**config.mk**
```make
export PLATFORM = asap7
export DESIGN_NAME = dmem_arbiter
export DESIGN_NICKNAME = d
export VERILOG_FILES = /design/src/rtl/dmem_arb_pkg.sv /design/src/rtl/dmem_arb_pick.sv /design/src/rtl/dmem_arbiter.sv
export SDC_FILE = /design/constraint.sdc
export NUM_CORES = 1
export LEC_CHECK = 0
export BUFFER_PORTS_ARGS = -buffer_cell BUFx2_ASAP7_75t_R
export CAP_MARGIN = 20
export CORE_MARGIN = 1
export CORE_UTILIZATION = 46
export CORNER = WC
export DETAILED_ROUTE_END_ITERATION = 7
export PLACE_DENSITY = 0.87
export SLEW_MARGIN = 20
export SYNTH_ARGS = -nofsm -noshare
export SYNTH_HDL_FRONTEND = slang
export SYNTH_SLANG_ARGS = --single-unit
```
**constraint.sdc**
```tcl
# times in ps, capacitances in fF
create_clock -name clk -period 330 [get_ports clk]
set_input_delay 16.5 -clock clk [delete_from_list [all_inputs] [get_ports clk]]
set_output_delay 16.5 -clock clk [all_outputs]
set_load 5 [all_outputs]
```
**src/rtl/dmem_arb_pkg.sv**
```systemverilog
// Shared constants and types for the two-port data-memory arbiter.
// DMEM_ARB_RR_EN (see dmem_arb_pick) selects round-robin instead of fixed priority.
package dmem_arb_pkg;

    localparam int ADDR_W = 3;
    localparam int DATA_W = 16;

    typedef enum logic [1:0] {
        IDLE   = 2'd0,
        ACCESS = 2'd1,
        RESP   = 2'd2
    } state_t;

    // 0 = CPU port (m0), 1 = debug/loader port (m1)
    typedef logic req_idx_t;

endpackage

```
**src/rtl/dmem_arb_pick.sv**
```systemverilog
// Combinational winner select between the two requesters.
// DMEM_ARB_RR_EN defined: round-robin on contention; undefined: m0 always wins.
module dmem_arb_pick
    import dmem_arb_pkg::*;
(
    input  logic     req0,
    input  logic     req1,
`ifdef DMEM_ARB_RR_EN
    input  req_idx_t last_gnt,
`endif
    output logic     any_req,
    output req_idx_t winner
);

    always_comb begin
        any_req = req0 | req1;
        winner  = 1'b0;
        if (req0 && req1) begin
`ifdef DMEM_ARB_RR_EN
            // The port that was not granted last takes the slot.
            winner = ~last_gnt;
`else
            winner = 1'b0;
`endif
        end else if (req1) begin
            winner = 1'b1;
        end
    end

endmodule

```
**src/rtl/dmem_arbiter.sv**
```systemverilog
// Two-port arbiter/sequencer for the 8x16 data memory: IDLE -> ACCESS -> RESP, 3 cycles per
// transaction. Build with DMEM_ARB_RR_EN for round-robin arbitration on contention.
//
// Handshake: a requester holds req with a stable command until its gnt pulses (ACCESS cycle);
// it then drops req or presents a new command. rvalid pulses one cycle after gnt for reads only.
module dmem_arbiter
    import dmem_arb_pkg::*;
(
    input  logic              clk,
    input  logic              rst,
    input  logic              m0_req,
    input  logic              m0_we,
    input  logic [ADDR_W-1:0] m0_addr,
    input  logic [DATA_W-1:0] m0_wdata,
    output logic              m0_gnt,
    output logic              m0_rvalid,
    output logic [DATA_W-1:0] m0_rdata,
    input  logic              m1_req,
    input  logic              m1_we,
    input  logic [ADDR_W-1:0] m1_addr,
    input  logic [DATA_W-1:0] m1_wdata,
    output logic              m1_gnt,
    output logic              m1_rvalid,
    output logic [DATA_W-1:0] m1_rdata,
    output logic              mem_wrenable,
    output logic [ADDR_W-1:0] mem_dataadr,
    output logic [DATA_W-1:0] mem_writedata,
    input  logic [DATA_W-1:0] mem_readdata,
    output logic [1:0]        dbg_state
);

    state_t            state_q, state_d;
    req_idx_t          sel_q, sel_d;
    logic              gnt0_q, gnt0_d, gnt1_q, gnt1_d;
    logic              rvalid0_q, rvalid0_d, rvalid1_q, rvalid1_d;
    logic [DATA_W-1:0] rdata0_q, rdata0_d, rdata1_q, rdata1_d;
    logic              wren_q, wren_d;
    logic [ADDR_W-1:0] adr_q, adr_d;
    logic [DATA_W-1:0] wdata_q, wdata_d;
    logic              any_req;
    req_idx_t          winner;

`ifdef DMEM_ARB_RR_EN
    req_idx_t          last_q, last_d;
`endif

    dmem_arb_pick u_pick (
        .req0     (m0_req),
        .req1     (m1_req),
`ifdef DMEM_ARB_RR_EN
        .last_gnt (last_q),
`endif
        .any_req  (any_req),
        .winner   (winner)
    );

    always_comb begin
        state_d   = state_q;
        sel_d     = sel_q;
        gnt0_d    = 1'b0;
        gnt1_d    = 1'b0;
        rvalid0_d = 1'b0;
        rvalid1_d = 1'b0;
        rdata0_d  = rdata0_q;
        rdata1_d  = rdata1_q;
        wren_d    = 1'b0;
        adr_d     = adr_q;
        wdata_d   = wdata_q;
`ifdef DMEM_ARB_RR_EN
        last_d    = last_q;
`endif
        case (state_q)
            IDLE: begin
                if (any_req) begin
                    state_d = ACCESS;
                    sel_d   = winner;
                    wren_d  = winner ? m1_we    : m0_we;
                    adr_d   = winner ? m1_addr  : m0_addr;
                    wdata_d = winner ? m1_wdata : m0_wdata;
                    gnt0_d  = ~winner;
                    gnt1_d  = winner;
`ifdef DMEM_ARB_RR_EN
                    last_d  = winner;
`endif
                end
            end
            ACCESS: begin
                state_d = RESP;
                // wren_q still carries this transaction's we during ACCESS.
                if (!wren_q) begin
                    if (sel_q) begin
                        rdata1_d  = mem_readdata;
                        rvalid1_d = 1'b1;
                    end else begin
                        rdata0_d  = mem_readdata;
                        rvalid0_d = 1'b1;
                    end
                end
            end
            RESP:    state_d = IDLE;
            default: state_d = IDLE;
        endcase
    end

    always_ff @(posedge clk) begin
        if (rst) begin
            state_q   <= IDLE;
            sel_q     <= 1'b0;
            gnt0_q    <= 1'b0;
            gnt1_q    <= 1'b0;
            rvalid0_q <= 1'b0;
            rvalid1_q <= 1'b0;
            rdata0_q  <= '0;
            rdata1_q  <= '0;
            wren_q    <= 1'b0;
            adr_q     <= '0;
            wdata_q   <= '0;
`ifdef DMEM_ARB_RR_EN
            last_q    <= 1'b1;
`endif
        end else begin
            state_q   <= state_d;
            sel_q     <= sel_d;
            gnt0_q    <= gnt0_d;
            gnt1_q    <= gnt1_d;
            rvalid0_q <= rvalid0_d;
            rvalid1_q <= rvalid1_d;
            rdata0_q  <= rdata0_d;
            rdata1_q  <= rdata1_d;
            wren_q    <= wren_d;
            adr_q     <= adr_d;
            wdata_q   <= wdata_d;
`ifdef DMEM_ARB_RR_EN
            last_q    <= last_d;
`endif
        end
    end

    assign m0_gnt        = gnt0_q;
    assign m1_gnt        = gnt1_q;
    assign m0_rvalid     = rvalid0_q;
    assign m1_rvalid     = rvalid1_q;
    assign m0_rdata      = rdata0_q;
    assign m1_rdata      = rdata1_q;
    assign mem_wrenable  = wren_q;
    assign mem_dataadr   = adr_q;
    assign mem_writedata = wdata_q;
    assign dbg_state     = state_q;

endmodule

```
# --- Word level (Yosys, flattened, before mapping) ---
# Cells that the tools add are included.
op_classes:
  mux: 9
  eq_ne: 2
  n_reduce_logical: 7
  n_bitwise: 7
op_table:
  columns: ["operator", "count"]
  rows:
  - ["2-to-1 mux 16 bit", 1]
  - ["inverter 1 bit", 6]
  - ["AND reduction 3 bit", 2]
  - ["OR reduction 3 bit", 2]
  - ["2-to-1 mux 1 bit", 5]
  - ["case mux 2 bit (2 select lines)", 1]
  - ["2-to-1 mux 3 bit", 1]
  - ["== test 2 x 1 -> 1 bit, second input constant", 1]
  - ["logical NOT 2 bit", 1]
  - ["2-to-1 mux 2 bit", 1]
  - ["!= test 2 bit, second input constant", 1]
  - ["AND reduction 2 bit", 1]
  - ["logical AND 1 bit", 1]
  - ["OR 1 bit", 1]
word_totals:
  out_inout_bits: 58
  reg_bits: 59
  elab_cells: 36

# --- Depth between registers and ports, before layout ---
# Gate-level depths: netlist of the first run.
logic_depth:
  depth_word: 3
  ltp_mapped: 7

# --- Modules after synthesis ---
# A second synthesis of the first run with hierarchy kept.
unflattened:
  hier_cells: 318
  area_unflattened_um2: 42.413
by_module_without_submodules:
  columns: ["module", "instances", "cells_per_inst", "area_per_inst_um2", "seq_area_each_um2"]
  rows:
  - ["dmem_arbiter", 1, 315, 42.034, 17.204]
  - ["dmem_arb_pick", 1, 3, 0.379, 0.000]

# --- Least setup slack after synthesis of the first run ---
# Ideal clock, no wire load.
synth_path:
  kind: "reg-to-reg"
  from: "register state_q[1] (netlist: dbg_state[1])"
  to: "register rdata1_q[0] (netlist: m1_rdata[0])"
  arrival_ps: 329.0
  slack_ps: -25.8
  path_stages_with_launch: 8
  setup_time_ps: 26.8
  path_buffers: 3
  synth_period_minus_slack_ps: 355.8
  cell_sequence: "DFFHQNx1 -> INVx3 -> OR4x1 -> BUFx6f -> BUFx12f -> NAND2x1 -> OA211x2 -> BUFx6f"
synth_via:
  elab_chain_cells: 2
synth_lines:
  columns: ["item", "line", "text"]
  rows:
  - ["start: declaration", "dmem_arbiter.sv:32", "state_t state_q, state_d;"]
  - ["start signal: assignment", "dmem_arbiter.sv:122", "state_q <= state_d;"]
  - ["== test 2 x 1 -> 1 bit", "dmem_arbiter.sv:72", "case (state_q)"]
  - ["AND reduction 3 bit (no source line)", null, null]
  - ["end signal: assignment", "dmem_arbiter.sv:129", "rdata1_q <= rdata1_d;"]
  - ["end: declaration", "dmem_arbiter.sv:36", "logic [DATA_W-1:0] rdata0_q, rdata0_d, rdata1_q, rdata1_d;"]
# No other way between the ends.
# A chain may end at the register's enable or synchronous reset.

# --- Final worst setup path of the first run ---
layout_path:
  from: "register state_q[1] (netlist: dbg_state[1])"
  to: "register rdata1_q[14] (netlist: m1_rdata[14])"
# The elaborated chain is that of the path after synthesis.

==> run metrics, run 1 <==
clock transition at the registers of the reported paths=46 ps; HP Class=input port to register; Switch Pwr=around 110 uW; GR Overflow Total=0; Period minus WS final=324 ps; flops & latches, synth=59; Hold Crit Depth=3; initial core utilization=47.7%; leakage power=0.686 uW; M4 wire len=around 150 um; die height=between 10 and 15 um; fmax=roughly 3100 MHz; Synth Cell Area=about 41 um^2; CTS Buffer Depth=2; die area=roughly 130 um^2; RSZ-0062 raised after global routing=yes; Startpoint Class=register; number of port buffers=between 100 and 150; status=finished, final reports clean; gr usage total=around 8.4%; clock power share=~28%; global-route wire length before repair=1460 um; I/O pin cnt=~120; CP arrival=between 300 and 400 ps; Rows=34; Netlist cell types=15; Vias=roughly 3100; final setup vio count=0; CP Capture Type=register; Worst-Margin Slew=around 140 ps; Mean Syn Cell Area=between 0.1 and 0.15 um^2; largest net degree at the start of global routing=34; CTS sink cnt=slightly below 60; Pwr Density=roughly 7600 nW/um^2; critical path fanouts, max=10; Max-cap violations=0; M3 wire length=about 390 um; reg2reg path depth=5; WHS=11.8 ps; total CTS buffers=9; post-DP HPWL=just under 600 um; register area share after synthesis=approximately two fifths; Pint=288 uW; 1st-iter DRT viols=96; worst-skew pair later-pin latency=90 ps; WP data required=slightly below 400 ps; Die Wd=between 10 and 15 um; fin crit share=between 90% and 100%; Syn. warnings=1; Root Driver=BUFx2; share of cells above drive strength 1=around 55%; maximum vdd drop=roughly 2.6 mV; Final Hold Fails=0; wire length on M2=314 um; # diodes=0; DRT Pass-1 Iters=4; CTS H-Tree Depth=3; Routed Antenna Nets=0; DRC Markers=0; Avg WL per Cell=roughly 1.6 um; Layout area overhead=28.4%; Combinational Power Share=about a quarter; nets@finish=between 500 and 600; Seq pwr share=46.9%; syn nets=about 370; CTS tree=built; Total Wirelength=~880 um; total core area=86.3 um^2; Total Power=approximately 400 uW; vias in the first global route=between 3000 and 4000; Sw Share=between 20% and 30%; Crit Path Category=register to register; max_slew headroom=around 58%; setup_tns=0 ps; Max Slew Vio Count=0; Post-Syn Instances=approximately 310; GP Congestion=around 0.54; clock skew after layout=between 9 and 10 ps; vias per cell=5.77; Fill cells=between 400 and 500
## cell families after synthesis
logic type / count (synthesis) / share of synthesized area [%]
AOI/OAI and AO/OA: 73 / 19.9
DFF: 59 / 41.8
and+or+nand+nor: 63 / 13.5
buffers and inverters: 114 / 24.8
## flip-flops by register name, summed over array words and instances, names as in the netlist
signal and flops:
m0_rdata 16, m1_rdata 16, mem_writedata 16, mem_dataadr 3, dbg_state 2, m0_gnt 1, m0_rvalid 1, m1_gnt 1
m1_rvalid 1, mem_wrenable 1, sel_q 1
## final cells by class
cell class | count | area (um^2) | share of cell area [%]
sequential | 59 | 17.2 | 32.6
clock buffer | 16 | 1.52 | 2.87
timing repair buffer | 203 | 15.2 | 28.9
tap | 68 | 1.98 | 3.76
inverter | 61 | 2.71 | 5.14
multi-input combinational | 136 | 14.1 | 26.8
## cells in the final DEF, fill, tap and decap left out, types with 2 or more instances in the layout
| cell | synthesis | final |
|---|---|---|
| NAND2x2 | 0 | 6 |
| NOR2x1 | 3 | 3 |
| BUFx4f | 0 | 2 |
| OA211x2 | 33 | 33 |
| AO21x1 | 21 | 21 |
| NAND2x1 | 33 | 27 |
| DFFHQNx1 | 59 | 59 |
| AND2x2 | 3 | 2 |
| BUFx6f | 34 | 4 |
| AO22x1 | 19 | 19 |
| OR4x1 | 2 | 2 |
| INVx1 | 59 | 59 |
| AND3x1 | 22 | 22 |
| BUFx2 | 13 | 209 |
| BUFx10 | 0 | 3 |
## path summary, 6_finish.rpt
path	start	to	slack, ps
worst min register to register	mem_writedata[5]	mem_writedata[5]	98
worst max-delay path	dbg_state[1]	m1_rdata[14]	6
worst min-delay path	m0_req	dbg_state[0]	12
worst max register to register	dbg_state[1]	m1_rdata[14]	6
## through the flow
| stage | std cells | utilization (%) | setup WS, ps | area [um^2] |
|---|---|---|---|---|
| after global routing | 543 | 61.2 | -6.72 | 52.8 |
| final | 543 | 61.2 | 6.21 | 52.8 |
| after detailed placement | 450 | 52.7 | 6.98 | 45.4 |
| after CTS | 541 | 60.8 | 1.81 | 52.4 |
| after global placement | 450 | 52.7 | 13.9 | 45.4 |
| after floorplan | 309 | - | -24.8 | 41.5 |
## critical path, cell delays in order (launching register included)
cell and delay [ps]:
DFFHQNx1 96, INVx3 17, OR4x1 78, BUFx6f 50, NAND2x1 20, OA211x2 40
## layer usage
layer	vias to the layer above	share of wire (%)	GRT usage, %
M1	1289	-	-
M2	1538	36	17.7
M3	261	44	15.2
M4	45	17	5.59
M5	0	3.4	3.17
M6	0	0	0
M7	-	0	0
## power by group through the flow
stage / sequential [uW] / clock [uW] / combinational, uW
after floorplan: 195 / 0 / 77.6
after global placement: 196 / 0 / 85.1
after detailed placement: 196 / 0 / 86.3
after CTS: 189 / 113 / 99.3
after global routing: 190 / 120 / 106
final: 189 / 113 / 101
## Yosys cell counts
cell,count,share of area (%)
AND3x1,22,4.7
DFFHQNx1,59,42
NOR2x1,3,0.64
INVx3,1,0.18
BUFx12f,6,3.8
AND2x2,3,0.64
OR4x1,2,0.50
BUFx6f,34,12
AO21x1,21,4.5
OA211x2,33,9.4
NAND2x1,33,7.0
INVx2,1,0.14
AO22x1,19,6.1
BUFx2,13,2.3
INVx1,59,6.3
## what timing repair did
| item | 4_1_cts | 5_1_grt |
|---|---|---|
| hold buffers | 75 | 0 |
| gates resized for setup | 0 | 6 |
| endpoints found under the hold margin | 55 | 0 |
| setup endpoints to repair | 0 | 29 |
| setup buffers | 0 | 1 |
(Power assumes the default switching activity.)
==> run 2, diff against run 1 <==
Settings changed: SYNTH_HIERARCHICAL set to 1, SYNTH_MINIMUM_KEEP_SIZE set to 0.
==> run 2 against run 1 <==
Net effect: hold slack lost 8.6 ps; clock skew grew 0.26 ps; synthesized cell count grew 2.9%; critical endpoint is now mem_writedata[8]; largest cell class unchanged.
==> run metrics, run 2 <==
total core area=roughly 90 um^2; max_slew headroom=about 56%; initial core utilization=around 47%; worst-skew pair later-pin latency=~94 ps; DRT Pass-1 Iters=4; Yosys top cell area share=between 40% and 50%; Root Driver=BUFx2; Rows=35; Netlist cell types=26; flops & latches, synth=59; Inst Count DP=roughly 480; Mean Syn Cell Area=about 0.13 um^2; I/O pin cnt=118; Die Wd=11.6 um; status=finished, final reports clean; fin crit share=98.5%; # diodes=0; Max Slew Vio Count=0; CP Capture Type=register; WHS=approximately 3.3 ps; CP arrival=about 390 ps; gr usage total=~10%; largest cells by area after synthesis=DFFHQNx1, INVx1, OAI22x1, AOI211x1, AOI21x1; total CTS buffers=9; Post-synth ARST share=0%; critical path's largest stage delay=approximately 98 ps; CTS tree=built; register area share after synthesis=between 40 and 50%; Avg WL per Cell=approximately 1.9 um; CP Cell Sequence=BUFx2 > AND3x2 > OR2x6 > BUFx3 > OAI22x1; 1st-iter DRT viols=108; Startpoint Class=register; CTS Buffer Depth=2; Post-Syn Instances=roughly 320; maximum vdd drop=4.24 mV; most common cell after layout, fill and taps aside=BUFx2; Total Wirelength=1110 um; RSZ-0062 raised after global routing=no; clock skew after layout=~9.6 ps; Synth Flop Type=DFFHQNx1; CTS H-Tree Depth=3; die area=~130 um^2; final setup vio count=0; critical path fanouts, max=6; Final Hold Fails=0; top-count cell post-synth=INVx1; Worst-Margin Slew=approximately 140 ps; commonest cells after routing, fill and taps aside=BUFx2, INVx1, DFFHQNx1; largest net degree at the start of global routing=33; DRC Markers=0; Layout area overhead=37.6%; Cell Area, Placed=49.6 um^2; Routed Antenna Nets=0; share of cells above drive strength 1=56.0%; WP data required=a little under 400 ps; slowest CP cell=DFFHQNx1; Synth Cell Area=approximately 42 um^2; vias in the first global route=about 3600; die height=between 10 and 15 um; global-route wire length before repair=about 1700 um; Syn. warnings=33; clock transition at the registers of the reported paths=about 50 ps; GP Congestion=about 0.53; commonest cells in the netlist=INVx1, DFFHQNx1, AND2x2; Design Area, Final=around 58 um^2; fmax=3080 MHz; nets@finish=approximately 570; post-DP HPWL=approximately 700 um; Pwr Density=about 7400 nW/um^2; syn nets=378; HP Class=input port to register; leakage power=0.741 uW; vias per cell=6.07; Period minus WS final=approximately 330 ps; number of port buffers=between 100 and 150; CTS sink cnt=59; cell accounting for the most synthesized area=DFFHQNx1; Crit Path Category=register to register; GR Overflow Total=0; Vias=about 3600; Post-Layout Cell Count=a little under 600; Max-cap violations=0
## run 2: cell count changes after synthesis, moves of 17 or more
| cell | delta |
|---|---|
| AND3x1 | -19 |
| AO21x1 | -20 |
| BUFx6f | -21 |
| AND2x2 | +19 |
| AOI21x1 | +19 |
| NAND2x1 | -32 |
| OA211x2 | -17 |
| AO22x1 | -19 |
| OAI22x1 | +20 |
## run 2: cells by family (layout without fill, tap and decap cells)
logic type,Yosys count,in the layout,synth area share [%]
compound gates,72,72,23.3
simple gates,65,65,16.1
buf+inv,122,320,20.0
flops,59,59,40.6
## run 2: path summary, 6_finish.rpt
| check | startpoint | slack, ps | depth (start not counted) | to |
|---|---|---|---|---|
| setup / recovery | dbg_state[1] | 5 | 5 | mem_writedata[8] |
| hold / removal | mem_readdata[8] | 3 | 4 | m0_rdata[8] |
| setup reg to reg | dbg_state[1] | 5 | 5 | mem_writedata[8] |
| hold reg to reg | mem_writedata[14] | 77 | 1 | mem_writedata[14] |
## run 2: what timing repair did
item | 4_1_cts | 5_1_grt
endpoints found under the hold margin | 23 | 8
cloned | 0 | 1
endpoints found under the setup margin | 2 | 19
resized for setup | 4 | 11
hold buffers | 82 | 7
setup buffers | 2 | 0
## run 2: final cells by class
class	instances	area, um^2
inverters	79	3.60
multi-input cells	137	16.8
fillers	386	31.9
repair buffers	225	17.0
clock buffers	14	1.56
flip-flops and latches	59	17.2
clock inverters	2	0.146
well taps	70	2.04
## run 2: metrics by stage
| stage | power (uW) | setup TNS, ps | util [%] | setup WS, ps |
|---|---|---|---|---|
| 3_5_place_dp | 292 | 0 | 54.9 | 23.5 |
| 2_1_floorplan | 269 | -50.6 | - | -5.94 |
| 3_3_place_gp | 290 | 0 | 54.9 | 30.3 |
| 4_1_cts | 425 | -4.59 | 63.6 | -1.68 |
| 6_report | 431 | 0 | 64.6 | 4.93 |
| 5_1_grt | 441 | 0 | 64.6 | 1.06 |
## run 2: worst max-delay path: cells and delay by family, from the launching register on
kind,cells,cell delay (ps)
AOI/OAI and AO/OA,1,23
buffers and inverters,2,88
DFF,1,98
and+or+nand+nor,2,87
## run 2: layer usage
layer  track usage [%]  up-vias  routed length [um]
M1                   -     1449                   -
M3                21.9      267                 565
M6                   0        0                   3
M4                6.47       46                 164
M5                3.03        2                  35
M7                   0        -                   0
M2                17.8     1794                 339
## run 2: power breakdown
group	leakage, uW	internal (uW)	total (uW)	switching (uW)
Clock	0.0281	64.2	126	61.5
Sequential	0.157	183	191	8.05
Combinational	0.555	50.4	114	63.0
